===== config.mk =====
export PLATFORM = ihp-sg13g2
export DESIGN_NAME = rj_seq_ctrl_flat
export DESIGN_NICKNAME = d
export VERILOG_FILES = /design/src/rtl/rj_pkg.sv /design/src/rtl/rj_seq_ctrl_if.sv /design/src/rtl/rj_core.sv /design/src/rtl/rj_seq_ctrl.sv /design/src/flat_wrapper.sv
export SDC_FILE = /design/constraint.sdc
export NUM_CORES = 1
export LEC_CHECK = 0
export BUFFER_PORTS_ARGS = -buffer_cell sg13g2_buf_1
export CAP_MARGIN = 15
export CORE_MARGIN = 25
export CORE_UTILIZATION = 25
export DETAILED_ROUTE_END_ITERATION = 12
export GPL_ROUTABILITY_DRIVEN = 0
export HOLD_SLACK_MARGIN = 0.05
export PLACE_DENSITY = 0.46
export SETUP_SLACK_MARGIN = 0.2
export SLEW_MARGIN = 5
export SYNTH_ARGS = -nofsm -noshare
export SYNTH_HDL_FRONTEND = slang
export SYNTH_HIERARCHICAL = 1
export SYNTH_SLANG_ARGS = --single-unit

===== constraint.sdc =====
create_clock -name clk -period 1.45 [get_ports clk]
set_input_delay 0.145 -clock clk [delete_from_list [all_inputs] [get_ports clk]]
set_output_delay 0.145 -clock clk [all_outputs]
set_load 0.01 [all_outputs]

===== src/rtl/rj_pkg.sv =====
// Shared types and helpers for the ring/Johnson sequencer.
// Latency: none (types, constants and a pure function).
// Backpressure: none.
package rj_pkg;

    typedef enum logic [1:0] {
        IDLE = 2'd0,
        LOAD = 2'd1,
        RUN  = 2'd2,
        DONE = 2'd3
    } state_t;

    localparam logic MODE_RING    = 1'b0;
    localparam logic MODE_JOHNSON = 1'b1;

    // Widest counter that legal_code() can inspect.
    localparam int MAX_W = 32;

    // Returns 1 when the low w bits of q are a code the given mode can reach:
    // ring needs exactly one bit set; Johnson needs at most one 0/1 boundary
    // between adjacent bits (0..01..1 or 1..10..0).
    function automatic logic legal_code(input logic mode,
                                        input logic [MAX_W-1:0] q,
                                        input int w);
        int ones;
        int trans;
        ones  = 0;
        trans = 0;
        for (int i = 0; i < MAX_W; i++) begin
            if (i < w && q[i]) begin
                ones = ones + 1;
            end
        end
        for (int i = 0; i < MAX_W - 1; i++) begin
            if ((i + 1) < w && q[i] != q[i+1]) begin
                trans = trans + 1;
            end
        end
        if (mode == MODE_RING) begin
            return (ones == 1);
        end
        return (trans <= 1);
    endfunction

endpackage


===== src/rtl/rj_seq_ctrl_if.sv =====
// Command / status bundle between the control logic and the sequencer.
// Latency: none (wiring only).
// Backpressure: master holds cmd_valid until cmd_ready is seen high at an edge.
interface rj_seq_ctrl_if #(
    parameter int WIDTH = 4,
    parameter int CNT_W = 8
);
    logic             cmd_valid;
    logic             cmd_ready;
    logic             cmd_mode;
    logic [CNT_W-1:0] cmd_steps;
    logic             hold;
    logic             abort;
    logic [WIDTH-1:0] q;
    logic             busy;
    logic             done;
    logic             err;

    // Control side: issues commands, hold and abort; observes status.
    modport master (
        output cmd_valid, cmd_mode, cmd_steps, hold, abort,
        input  cmd_ready, q, busy, done, err
    );

    // Sequencer side.
    modport slave (
        input  cmd_valid, cmd_mode, cmd_steps, hold, abort,
        output cmd_ready, q, busy, done, err
    );
endinterface


===== src/rtl/rj_core.sv =====
// WIDTH-bit ring/Johnson shift register; no sequencing of its own.
// Latency: one cycle from clr/load/adv to q_o.
// Backpressure: none; priority is clr > load > adv, otherwise q holds.
module rj_core
    import rj_pkg::*;
#(
    parameter int WIDTH = 4
) (
    input  logic             clk,
    input  logic             rst,
    input  logic             clr_i,
    input  logic             load_i,
    input  logic [WIDTH-1:0] seed_i,
    input  logic             adv_i,
    input  logic             mode_i,
    output logic [WIDTH-1:0] q_o
);

    logic [WIDTH-1:0] q_q;
    logic [WIDTH-1:0] q_d;

    // Next counter value: clear, reload seed, or rotate (inverting feedback for Johnson).
    always_comb begin
        q_d = q_q;
        if (clr_i) begin
            q_d = '0;
        end else if (load_i) begin
            q_d = seed_i;
        end else if (adv_i) begin
            if (mode_i == MODE_JOHNSON) begin
                q_d = {q_q[WIDTH-2:0], ~q_q[WIDTH-1]};
            end else begin
                q_d = {q_q[WIDTH-2:0], q_q[WIDTH-1]};
            end
        end
    end

    // Counter register.
    always_ff @(posedge clk) begin
        if (rst) begin
            q_q <= '0;
        end else begin
            q_q <= q_d;
        end
    end

    assign q_o = q_q;

endmodule


===== src/rtl/rj_seq_ctrl.sv =====
// Command-driven sequencer: load mode seed, advance N steps, pulse done; hold/abort/self-repair.
// Latency: accept at E, q=seed after E+1, last advance at E+1+N, done during the next cycle.
// Backpressure: cmd_ready only in IDLE with abort low; hold freezes RUN without losing steps.
module rj_seq_ctrl
    import rj_pkg::*;
#(
    parameter int WIDTH = 4,
    parameter int CNT_W = 8
) (
    input  logic          clk,
    input  logic          rst,
    rj_seq_ctrl_if.slave  bus
);

    state_t           state_q, state_d;
    logic             mode_q, mode_d;
    logic [CNT_W-1:0] rem_q, rem_d;
    logic             err_q, err_d;

    logic             core_clr;
    logic             core_load;
    logic             core_adv;
    logic [WIDTH-1:0] seed;
    logic [WIDTH-1:0] core_q;
    logic             code_ok;

    // Ring starts from a single set LSB; Johnson starts from all zeros.
    assign seed    = (mode_q == MODE_RING) ? WIDTH'(1) : '0;
    assign code_ok = legal_code(mode_q, MAX_W'(core_q), WIDTH);

    rj_core #(
        .WIDTH (WIDTH)
    ) u_core (
        .clk    (clk),
        .rst    (rst),
        .clr_i  (core_clr),
        .load_i (core_load),
        .seed_i (seed),
        .adv_i  (core_adv),
        .mode_i (mode_q),
        .q_o    (core_q)
    );

    // Next-state and datapath control; abort > illegal-code repair > hold > advance.
    always_comb begin
        state_d   = state_q;
        mode_d    = mode_q;
        rem_d     = rem_q;
        err_d     = err_q;
        core_clr  = 1'b0;
        core_load = 1'b0;
        core_adv  = 1'b0;

        if (bus.abort) begin
            state_d  = IDLE;
            core_clr = 1'b1;
        end else begin
            unique case (state_q)
                IDLE: begin
                    // abort is low here, so cmd_ready is high
                    if (bus.cmd_valid) begin
                        mode_d  = bus.cmd_mode;
                        rem_d   = bus.cmd_steps;
                        err_d   = 1'b0;
                        state_d = LOAD;
                    end
                end
                LOAD: begin
                    core_load = 1'b1;
                    state_d   = (rem_q == '0) ? DONE : RUN;
                end
                RUN: begin
                    if (!code_ok) begin
                        // Corrupted counter: flag it and restart the pattern; the
                        // outstanding step count is kept.
                        err_d     = 1'b1;
                        core_load = 1'b1;
                    end else if (!bus.hold) begin
                        core_adv = 1'b1;
                        if (rem_q != '0) begin
                            rem_d = rem_q - CNT_W'(1);
                        end
                        if (rem_q <= CNT_W'(1)) begin
                            state_d = DONE;
                        end
                    end
                end
                DONE: begin
                    state_d = IDLE;
                end
                default: begin
                    state_d = IDLE;
                end
            endcase
        end
    end

    // Control registers.
    always_ff @(posedge clk) begin
        if (rst) begin
            state_q <= IDLE;
            mode_q  <= MODE_RING;
            rem_q   <= '0;
            err_q   <= 1'b0;
        end else begin
            state_q <= state_d;
            mode_q  <= mode_d;
            rem_q   <= rem_d;
            err_q   <= err_d;
        end
    end

    assign bus.cmd_ready = (state_q == IDLE) && !bus.abort;
    assign bus.busy      = (state_q == LOAD) || (state_q == RUN);
    assign bus.done      = (state_q == DONE);
    assign bus.err       = err_q;
    assign bus.q         = core_q;

endmodule


===== src/flat_wrapper.sv =====
// flat-port wrapper written by rule: the top's interface ports become plain ports
module rj_seq_ctrl_flat import rj_pkg::*;
#(
    parameter int WIDTH = 4,
    parameter int CNT_W = 8
)
  (clk, rst, bus_cmd_valid, bus_cmd_mode, bus_cmd_steps, bus_hold, bus_abort, bus_cmd_ready, bus_q, bus_busy, bus_done, bus_err);
  rj_seq_ctrl_if #(.WIDTH(WIDTH), .CNT_W(CNT_W)) bus_i ();
  input  logic clk;
  input  logic rst;
  input wire logic [$bits(bus_i.cmd_valid)-1:0] bus_cmd_valid;
  input wire logic [$bits(bus_i.cmd_mode)-1:0] bus_cmd_mode;
  input wire logic [$bits(bus_i.cmd_steps)-1:0] bus_cmd_steps;
  input wire logic [$bits(bus_i.hold)-1:0] bus_hold;
  input wire logic [$bits(bus_i.abort)-1:0] bus_abort;
  output wire logic [$bits(bus_i.cmd_ready)-1:0] bus_cmd_ready;
  output wire logic [$bits(bus_i.q)-1:0] bus_q;
  output wire logic [$bits(bus_i.busy)-1:0] bus_busy;
  output wire logic [$bits(bus_i.done)-1:0] bus_done;
  output wire logic [$bits(bus_i.err)-1:0] bus_err;
  assign bus_i.cmd_valid = bus_cmd_valid;
  assign bus_i.cmd_mode = bus_cmd_mode;
  assign bus_i.cmd_steps = bus_cmd_steps;
  assign bus_i.hold = bus_hold;
  assign bus_i.abort = bus_abort;
  assign bus_cmd_ready = bus_i.cmd_ready;
  assign bus_q = bus_i.q;
  assign bus_busy = bus_i.busy;
  assign bus_done = bus_i.done;
  assign bus_err = bus_i.err;
  rj_seq_ctrl #(.WIDTH(WIDTH), .CNT_W(CNT_W)) u_core (.clk(clk), .rst(rst), .bus(bus_i));
endmodule

==> results by group, run 1 <==
CTS
  • Cts hold-fix bufs: 0
  • Clk pin slew, worst setup/hold paths: roughly 0.040 ns
  • TritonCTS Sinks: 16
  • Latest clock arrival within the worst-skew pair: ~0.19 ns
  • Clk buf depth: 2
  • CTS buffer count: 5
  • Clk root buf: buf_4
  • H-tree Lvls: 2
  • TritonCTS clock tree: done

Power
  • Pint: between 800 and 900 uW
  • Worst vdd ir: 1.61 mV
  • Overall power: between 1 and 1.5 mW
  • Net Switching: 218 uW
  • Leak: 329 nW
  • Pwr dens: 401 mW/mm^2
  • Combinational share of power: 15.2%
  • Sequential power share: 59.7%
  • Switching Fraction: 20.5%
  • Clock Power Share: 25.1%

Drt
  • Final ANT Viol Nets: 0
  • Detailed Route WL: approximately 4500 um
  • DR WL/cell: between 20 and 25 um
  • DR vias/cell: ~5.3
  • Drt first pass iters: 4
  • Drt drc: 0
  • 1st-iter DRT viols: just over 60
  • Via count: 1120

Synthesis
  • Mux contribution to synthesized area: 4.39%
  • Synthesized flop and latch total: 16
  • Unique masters post-synth: 31
  • Xor and xnor fraction of the mapped netlist area: 1.41%
  • Sequential area share after synthesis: a little under two fifths
  • Avg Synthesized Cell Area: 14.3 um^2
  • Largest family of logic cells by synthesized area: simple AND/OR/NAND/NOR gates
  • Synthesized area: 0.00206 mm^2
  • Compound-Gate Fraction of Synth Area: roughly 17%
  • Syn. warnings: 5
  • Simple-gate share of the synthesized area: a little under a third
  • Synth Instances: 144

STA
  • Final hold vios: 0
  • Worst slew pin tran: 0.203 ns
  • Max-fanout violation count: 0
  • Rel. slew slack: just over 90%
  • Min Tclk post-route: 1.28 ns
  • Max Clk Rate: 0.782 GHz
  • Final WS setup: 0.171 ns
  • Setup violations, final: 0
  • Final period util: 88.2%
  • Fin Hold WS: 0.189 ns
  • RSZ-0062 raised after global routing: yes
  • Final max-slew violation count: 0
  • Setup tns final: 0 ns
  • Clock skew: 0.00312 ns

Final layout
  • Fin area: 0.00265 mm^2
  • # fillers: 555
  • Layout net count: 223
  • Share of cells above drive strength 1: 17.1%
  • P&R area growth vs syn: 28.3%
  • Antenna cells: 0

Placement
  • Setup slack at placement: 0.0399 ns
  • Port Buf Inserts: 21
  • Dpl cell area: 0.00235 mm^2
  • DP HPWL: ~3400 um

Die
  • Initial Util: about a quarter
  • # Taps: 0
  • Chip height: 141 um
  • Placeable Area: 0.00785 mm^2
  • Top-Level Pins: 22
  • Die X-Extent: 141 um
  • # rows: 23
  • Die ar.: just under 0.02 mm^2

Min path
  • Hold path depth: 4
  • HP Class: primary input to register
  • Worst hold path endpoint: u_core/mode_q
  • Hold path startpoint: bus_cmd_mode

Setup path
  • Worst path required time: 1.52 ns
  • R2r startpoint: u_core/u_core/q_o[1]
  • Reg2Reg Setup Slack: 0.17 ns
  • Reg2Reg Depth: 9
  • Crit path DAT: 1.35 ns
  • Critical path class: register to register
  • Max Fanout on Critical Path: 5
  • Worst R2R End: u_core/u_core/q_o[1]
  • Crit end category: register
  • Crit start category: register

GRT
  • Largest net degree at the start of global routing: 9
  • GRT overflow: 0
  • First-pass GRT wire length: between 7000 and 8000 um
  • Vias in the first global route: about 1200
  • Total global-route track usage: 3.23%
  • Initial antenna violation count: 0

Outcome
  • Status: completed

Run
  • Max-cap viol count: 0
==> sequential cells by signal, indices dropped and copies added (netlist names) <==
signal / count
u_core/rem_q: 8
u_core/u_core/q_o: 4
u_core/state_q: 2
u_core/bus.err: 1
u_core/mode_q: 1
==> layout by cell type, fill, tap and decap left out, drive strengths merged <==
master and instances:
tiehi 16, or2 3, nor3 7, buf 56
a21oi 15, and2 7, nand3b 1, a21o 2
xor2 2, a221oi 3, o21ai 13, nor2 17
a22oi 3, inv 7, nand2 13, nand2b 4
and3 1, nand3 2, nor2b 7, dfrbpq 16
tielo 3, nor4 7, mux2 5
==> critical path, cell delays in order (launching register included) <==
cell and delay (ns):
dfrbpq_2 0.21, xor2_1 0.12, a22oi_1 0.09, and3_1 0.10, or2_2 0.14, nor4_2 0.10
buf_2 0.14, mux2_1 0.17, nor2_1 0.06, nor3_1 0.04
==> through the flow <==
step	util, %	instances
2_1_floorplan	-	160
3_3_place_gp	29.9	189
3_5_place_dp	29.9	189
4_1_cts	32.3	209
5_1_grt	33.8	210
6_report	33.8	210
==> power by group through the flow <==
| stage | clock network [mW] | registers, mW | logic [mW] |
|---|---|---|---|
| floorplan | 0 | 0.636 | 0.0994 |
| global placement | 0 | 0.640 | 0.133 |
| detailed placement | 0 | 0.641 | 0.133 |
| CTS | 0.277 | 0.633 | 0.140 |
| global route | 0.301 | 0.635 | 0.180 |
| finish | 0.267 | 0.634 | 0.161 |
==> Yosys cell counts <==
cell type      instances  share of area (%)
dfrbpq_1              16                 38
nor2_1                16                5.6
a21oi_1               14                6.2
nand2_1               13                4.6
o21ai_1               13                5.7
and2_1                 7                3.1
inv_1                  7                1.8
nor3_1                 7                3.1
nor2b_1                6                2.6
mux2_1                 5                4.4
nand2b_1               4                1.8
nor4_1                 4                2.1
a221oi_1               3                2.1
a22oi_1                3                1.6
buf_8                  3                3.4
nor4_2                 3                3.2
a21o_1                 2                1.2
nand3_1                2               0.88
or2_1                  2               0.88
tiehi                  2               0.70
xor2_1                 2                1.4
a21oi_2                1               0.70
and3_1                 1               0.62
buf_1                  1               0.35
buf_4                  1               0.70
dlygate4sd2_1          1               0.70
nand3b_1               1               0.62
nor2_2                 1               0.53
nor2b_2                1               0.62
or2_2                  1               0.53
tielo                  1               0.35
==> metal layers <==
layer | vias to the layer above | wire length [um] | track usage [%]
Metal5 | - | 0 | 0
Metal4 | 0 | 84 | 0
Metal3 | 21 | 2000 | 5.35
Metal2 | 480 | 2410 | 7.83
Metal1 | 619 | - | -
==> cell families (layout without fill, tap and decap cells) <==
logic type                Yosys count  after routing
DFF                                16             16
other                               3             19
and+or+nand+nor                    69             69
xor gates and xnor gates            2              2
AOI/OAI and AO/OA                  36             36
buffers and inverters              13             63
muxes                               5              5
==> how the worst max path moves through the flow <==
stage                              start                    to  slack, ns
global placement    u_core/u_core/q_o[2]  u_core/u_core/q_o[2]       0.07
global route        u_core/u_core/q_o[2]       u_core/rem_q[0]       0.08
floorplan           u_core/u_core/q_o[2]  u_core/u_core/q_o[1]       0.15
detailed placement  u_core/u_core/q_o[1]  u_core/u_core/q_o[2]       0.04
finish              u_core/u_core/q_o[1]  u_core/u_core/q_o[1]       0.17
CTS                 u_core/u_core/q_o[2]  u_core/u_core/q_o[1]       0.20
==> final cells by class <==
class                           instances  area, um^2  area share [%]
Inverter                                7        38.1            1.44
Clock buffer                            8        94.3            3.56
Multi-Input combinational cell        112        1160            44.0
Tie cell                               19         138            5.21
Timing Repair Buffer                   48         423            16.0
Sequential cell                        16         791            29.9
==> repair_timing <==
action                     4_1_cts  5_1_grt
setup buffers                   12        1
gates resized for setup          3       18
setup endpoints to repair        7       12
pin swaps                        8       19
Power figures use the tool's default switching activity.
==> run 2, diff against run 1 <==
--- a/config.mk
+++ b/config.mk
@@ -13,6 +13,7 @@
 export GPL_ROUTABILITY_DRIVEN = 0
 export HOLD_SLACK_MARGIN = 0.05
 export PLACE_DENSITY = 0.46
+export RECOVER_POWER = 25
 export SETUP_SLACK_MARGIN = 0.2
 export SLEW_MARGIN = 5
 export SYNTH_ARGS = -nofsm -noshare
==> run 2 against run 1 <==
  * Flip-flop and latch count unchanged
  * Cell count unchanged
  * Utilization barely moved
  * Largest cell class unchanged
  * Largest power group unchanged
  * Highest routed layer unchanged
==> results by group, run 2 (synthesis gave the netlist of run 1 again) <==
Drt
  • Metal3 wire length: 2000 um (+0.35%)
  • Drt drc: 0 (unchanged)
  • Wl on Metal2: 2400 um (-0.46%)
  • Final ANT Viol Nets: 0 (unchanged)
  • DR vias/cell: 5.33 (unchanged)
  • Detailed-routed wire length on Metal4: 84 um (unchanged)
  • Via count: 1120 (unchanged)
  • Drt first pass iters: 4 (unchanged)
  • Detailed Route WL: 4490 um (about the same)
  • DR WL/cell: 21.4 um (about the same)
  • 1st-iter DRT viols: 60 (-1.6%)

Power
  • Pwr dens: 401 mW/mm^2 (about the same)
  • Worst vdd ir: 1.62 mV (+0.47%)
  • Leak: 329 nW (about the same)

Setup path
  • Crit end category: register
  • Worst path required time: 1.52 ns (about the same)
  • Crit path DAT: 1.38 ns (+0.03 ns)
  • CP max stage cell: dfrbpq_1
  • Reg2Reg Depth: 9 (unchanged)
  • Slowest stage delay, CP: 0.23 ns (+0.02 ns)
  • Critical path class: register to register
  • Crit start category: register
  • Crit-path cells: xor2_1, a22oi_1, and3_1, or2_2, nor4_2, buf_2, mux2_1, nor2_1, nor3_1
  • Max Fanout on Critical Path: 5 (unchanged)

Die
  • Placeable Area: 0.00785 mm^2 (unchanged)
  • Die X-Extent: 141 um (unchanged)
  • Initial Util: 26.3% (unchanged)
  • Die ar.: 0.0198 mm^2 (unchanged)
  • # Taps: 0 (unchanged)
  • Chip height: 141 um (unchanged)
  • # rows: 23 (unchanged)
  • Top-Level Pins: 22 (unchanged)

STA
  • Clock skew: 0.00314 ns (+0.0000155 ns)
  • Final WS setup: 0.139 ns (-0.0319 ns)
  • Final period util: 90.4% (+2.2 points)
  • RSZ-0062 raised after global routing: yes
  • Max-fanout violation count: 0 (unchanged)
  • Rel. slew slack: 91.9% (unchanged)
  • Final max-slew violation count: 0 (unchanged)
  • Final hold vios: 0 (unchanged)
  • Max Clk Rate: 0.763 GHz (-2.4%)
  • Worst slew pin tran: 0.203 ns (unchanged)
  • Setup violations, final: 0 (unchanged)
  • Min Tclk post-route: 1.31 ns (+0.0319 ns)
  • Setup tns final: 0 ns (unchanged)

Placement
  • Port Buf Inserts: 21 (unchanged)
  • Setup slack at placement: 0.0399 ns (unchanged)
  • DP HPWL: 3430 um (unchanged)
  • DP Cell Count: 189 (unchanged)

GRT
  • Initial antenna violation count: 0 (unchanged)
  • Total global-route track usage: 3.23% (unchanged)
  • Vias in the first global route: 1213 (unchanged)
  • Largest net degree at the start of global routing: 9 (unchanged)
  • First-pass GRT wire length: 7160 um (unchanged)
  • GRT overflow: 0 (unchanged)

CTS
  • Latest clock arrival within the worst-skew pair: 0.19 ns (about the same)
  • CTS buffer count: 5 (unchanged)
  • Clk pin slew, worst setup/hold paths: 0.04 ns (about the same)
  • TritonCTS Sinks: 16 (unchanged)
  • H-tree Lvls: 2 (unchanged)
  • TritonCTS clock tree: done
  • Clk buf depth: 2 (unchanged)
  • Clk root buf: buf_4
  • Cts hold-fix bufs: 0 (unchanged)

Final layout
  • # fillers: 554 (-0.18%)
  • Layout net count: 223 (unchanged)
  • Most frequent cells in the layout: buf_1, tiehi, nor2_1
  • Antenna cells: 0 (unchanged)
  • P&R area growth vs syn: 28.2% (about the same)
  • Largest register FFs: 8 (unchanged)
  • Post-route non-filler standard cell count: 210 (unchanged)
  • Commonest non-fill, non-tap cell in the layout: buf_1
  • Share of cells above drive strength 1: 16.7% (-0.48 points)
  • Most flop-heavy register: u_core/rem_q

Min path
  • HP Class: primary input to register
  • Hold path depth: 4 (unchanged)

Run
  • Max-cap viol count: 0 (unchanged)

Outcome
  • Status: completed
run 2: worst paths after layout:
kind | start | to | slack [ns]
max | u_core/u_core/q_o[2] | u_core/u_core/q_o[1] | 0.14
min | bus_cmd_mode | u_core/mode_q | 0.19
max reg2reg | u_core/u_core/q_o[2] | u_core/u_core/q_o[1] | 0.14
min reg2reg | u_core/rem_q[7] | u_core/rem_q[7] | 0.32
run 2: critical path, delay by kind of cell (launching register included):
| family | cells | cell delay [ns] |
|---|---|---|
| AND/OR/NAND/NOR | 5 | 0.44 |
| flip-flops | 1 | 0.23 |
| multiplexers | 1 | 0.17 |
| buffers and inverters | 1 | 0.14 |
| XOR/XNOR | 1 | 0.13 |
| AO/OA/AOI/OAI | 1 | 0.10 |
run 2: repair_timing:
action	in CTS	in global routing
setup endpoints to repair	7	12
pin swaps	8	19
setup buffers	12	1
endpoints found under the hold margin	0	0
gates resized for setup	3	18
run 2: layer usage:
layer / global-route usage [%] / share of wire, %
Metal5: 0 / 0
Metal4: 0 / 1.9
Metal3: 5.35 / 45
Metal2: 7.83 / 53
run 2: where the power goes:
| group | internal (mW) | total [mW] | switching, mW |
|---|---|---|---|
| combinational | 0.0731 | 0.161 | 0.0878 |
| sequential | 0.620 | 0.633 | 0.0131 |
| clock | 0.150 | 0.267 | 0.117 |
run 2: stage by stage:
| step | power [mW] | utilization (%) | hold slack [ns] | area, um^2 |
|---|---|---|---|---|
| 2_1_floorplan | 0.735 | - | 0.269 | 2200 |
| 6_report | 1.06 | 33.7 | 0.189 | 2650 |
| 3_5_place_dp | 0.773 | 29.9 | 0.309 | 2350 |
| 5_1_grt | 1.12 | 33.7 | 0.193 | 2650 |
| 4_1_cts | 1.05 | 32.3 | 0.185 | 2540 |
| 3_3_place_gp | 0.773 | 29.9 | 0.309 | 2350 |
run 2: final cells by class:
type | instances | area (um^2) | area share [%]
repair buffers | 48 | 423 | 16.0
clock buffers | 8 | 94.3 | 3.56
tie cells | 19 | 138 | 5.21
inverters | 7 | 38.1 | 1.44
multi-input cells | 112 | 1160 | 44.0
flip-flops and latches | 16 | 789 | 29.8
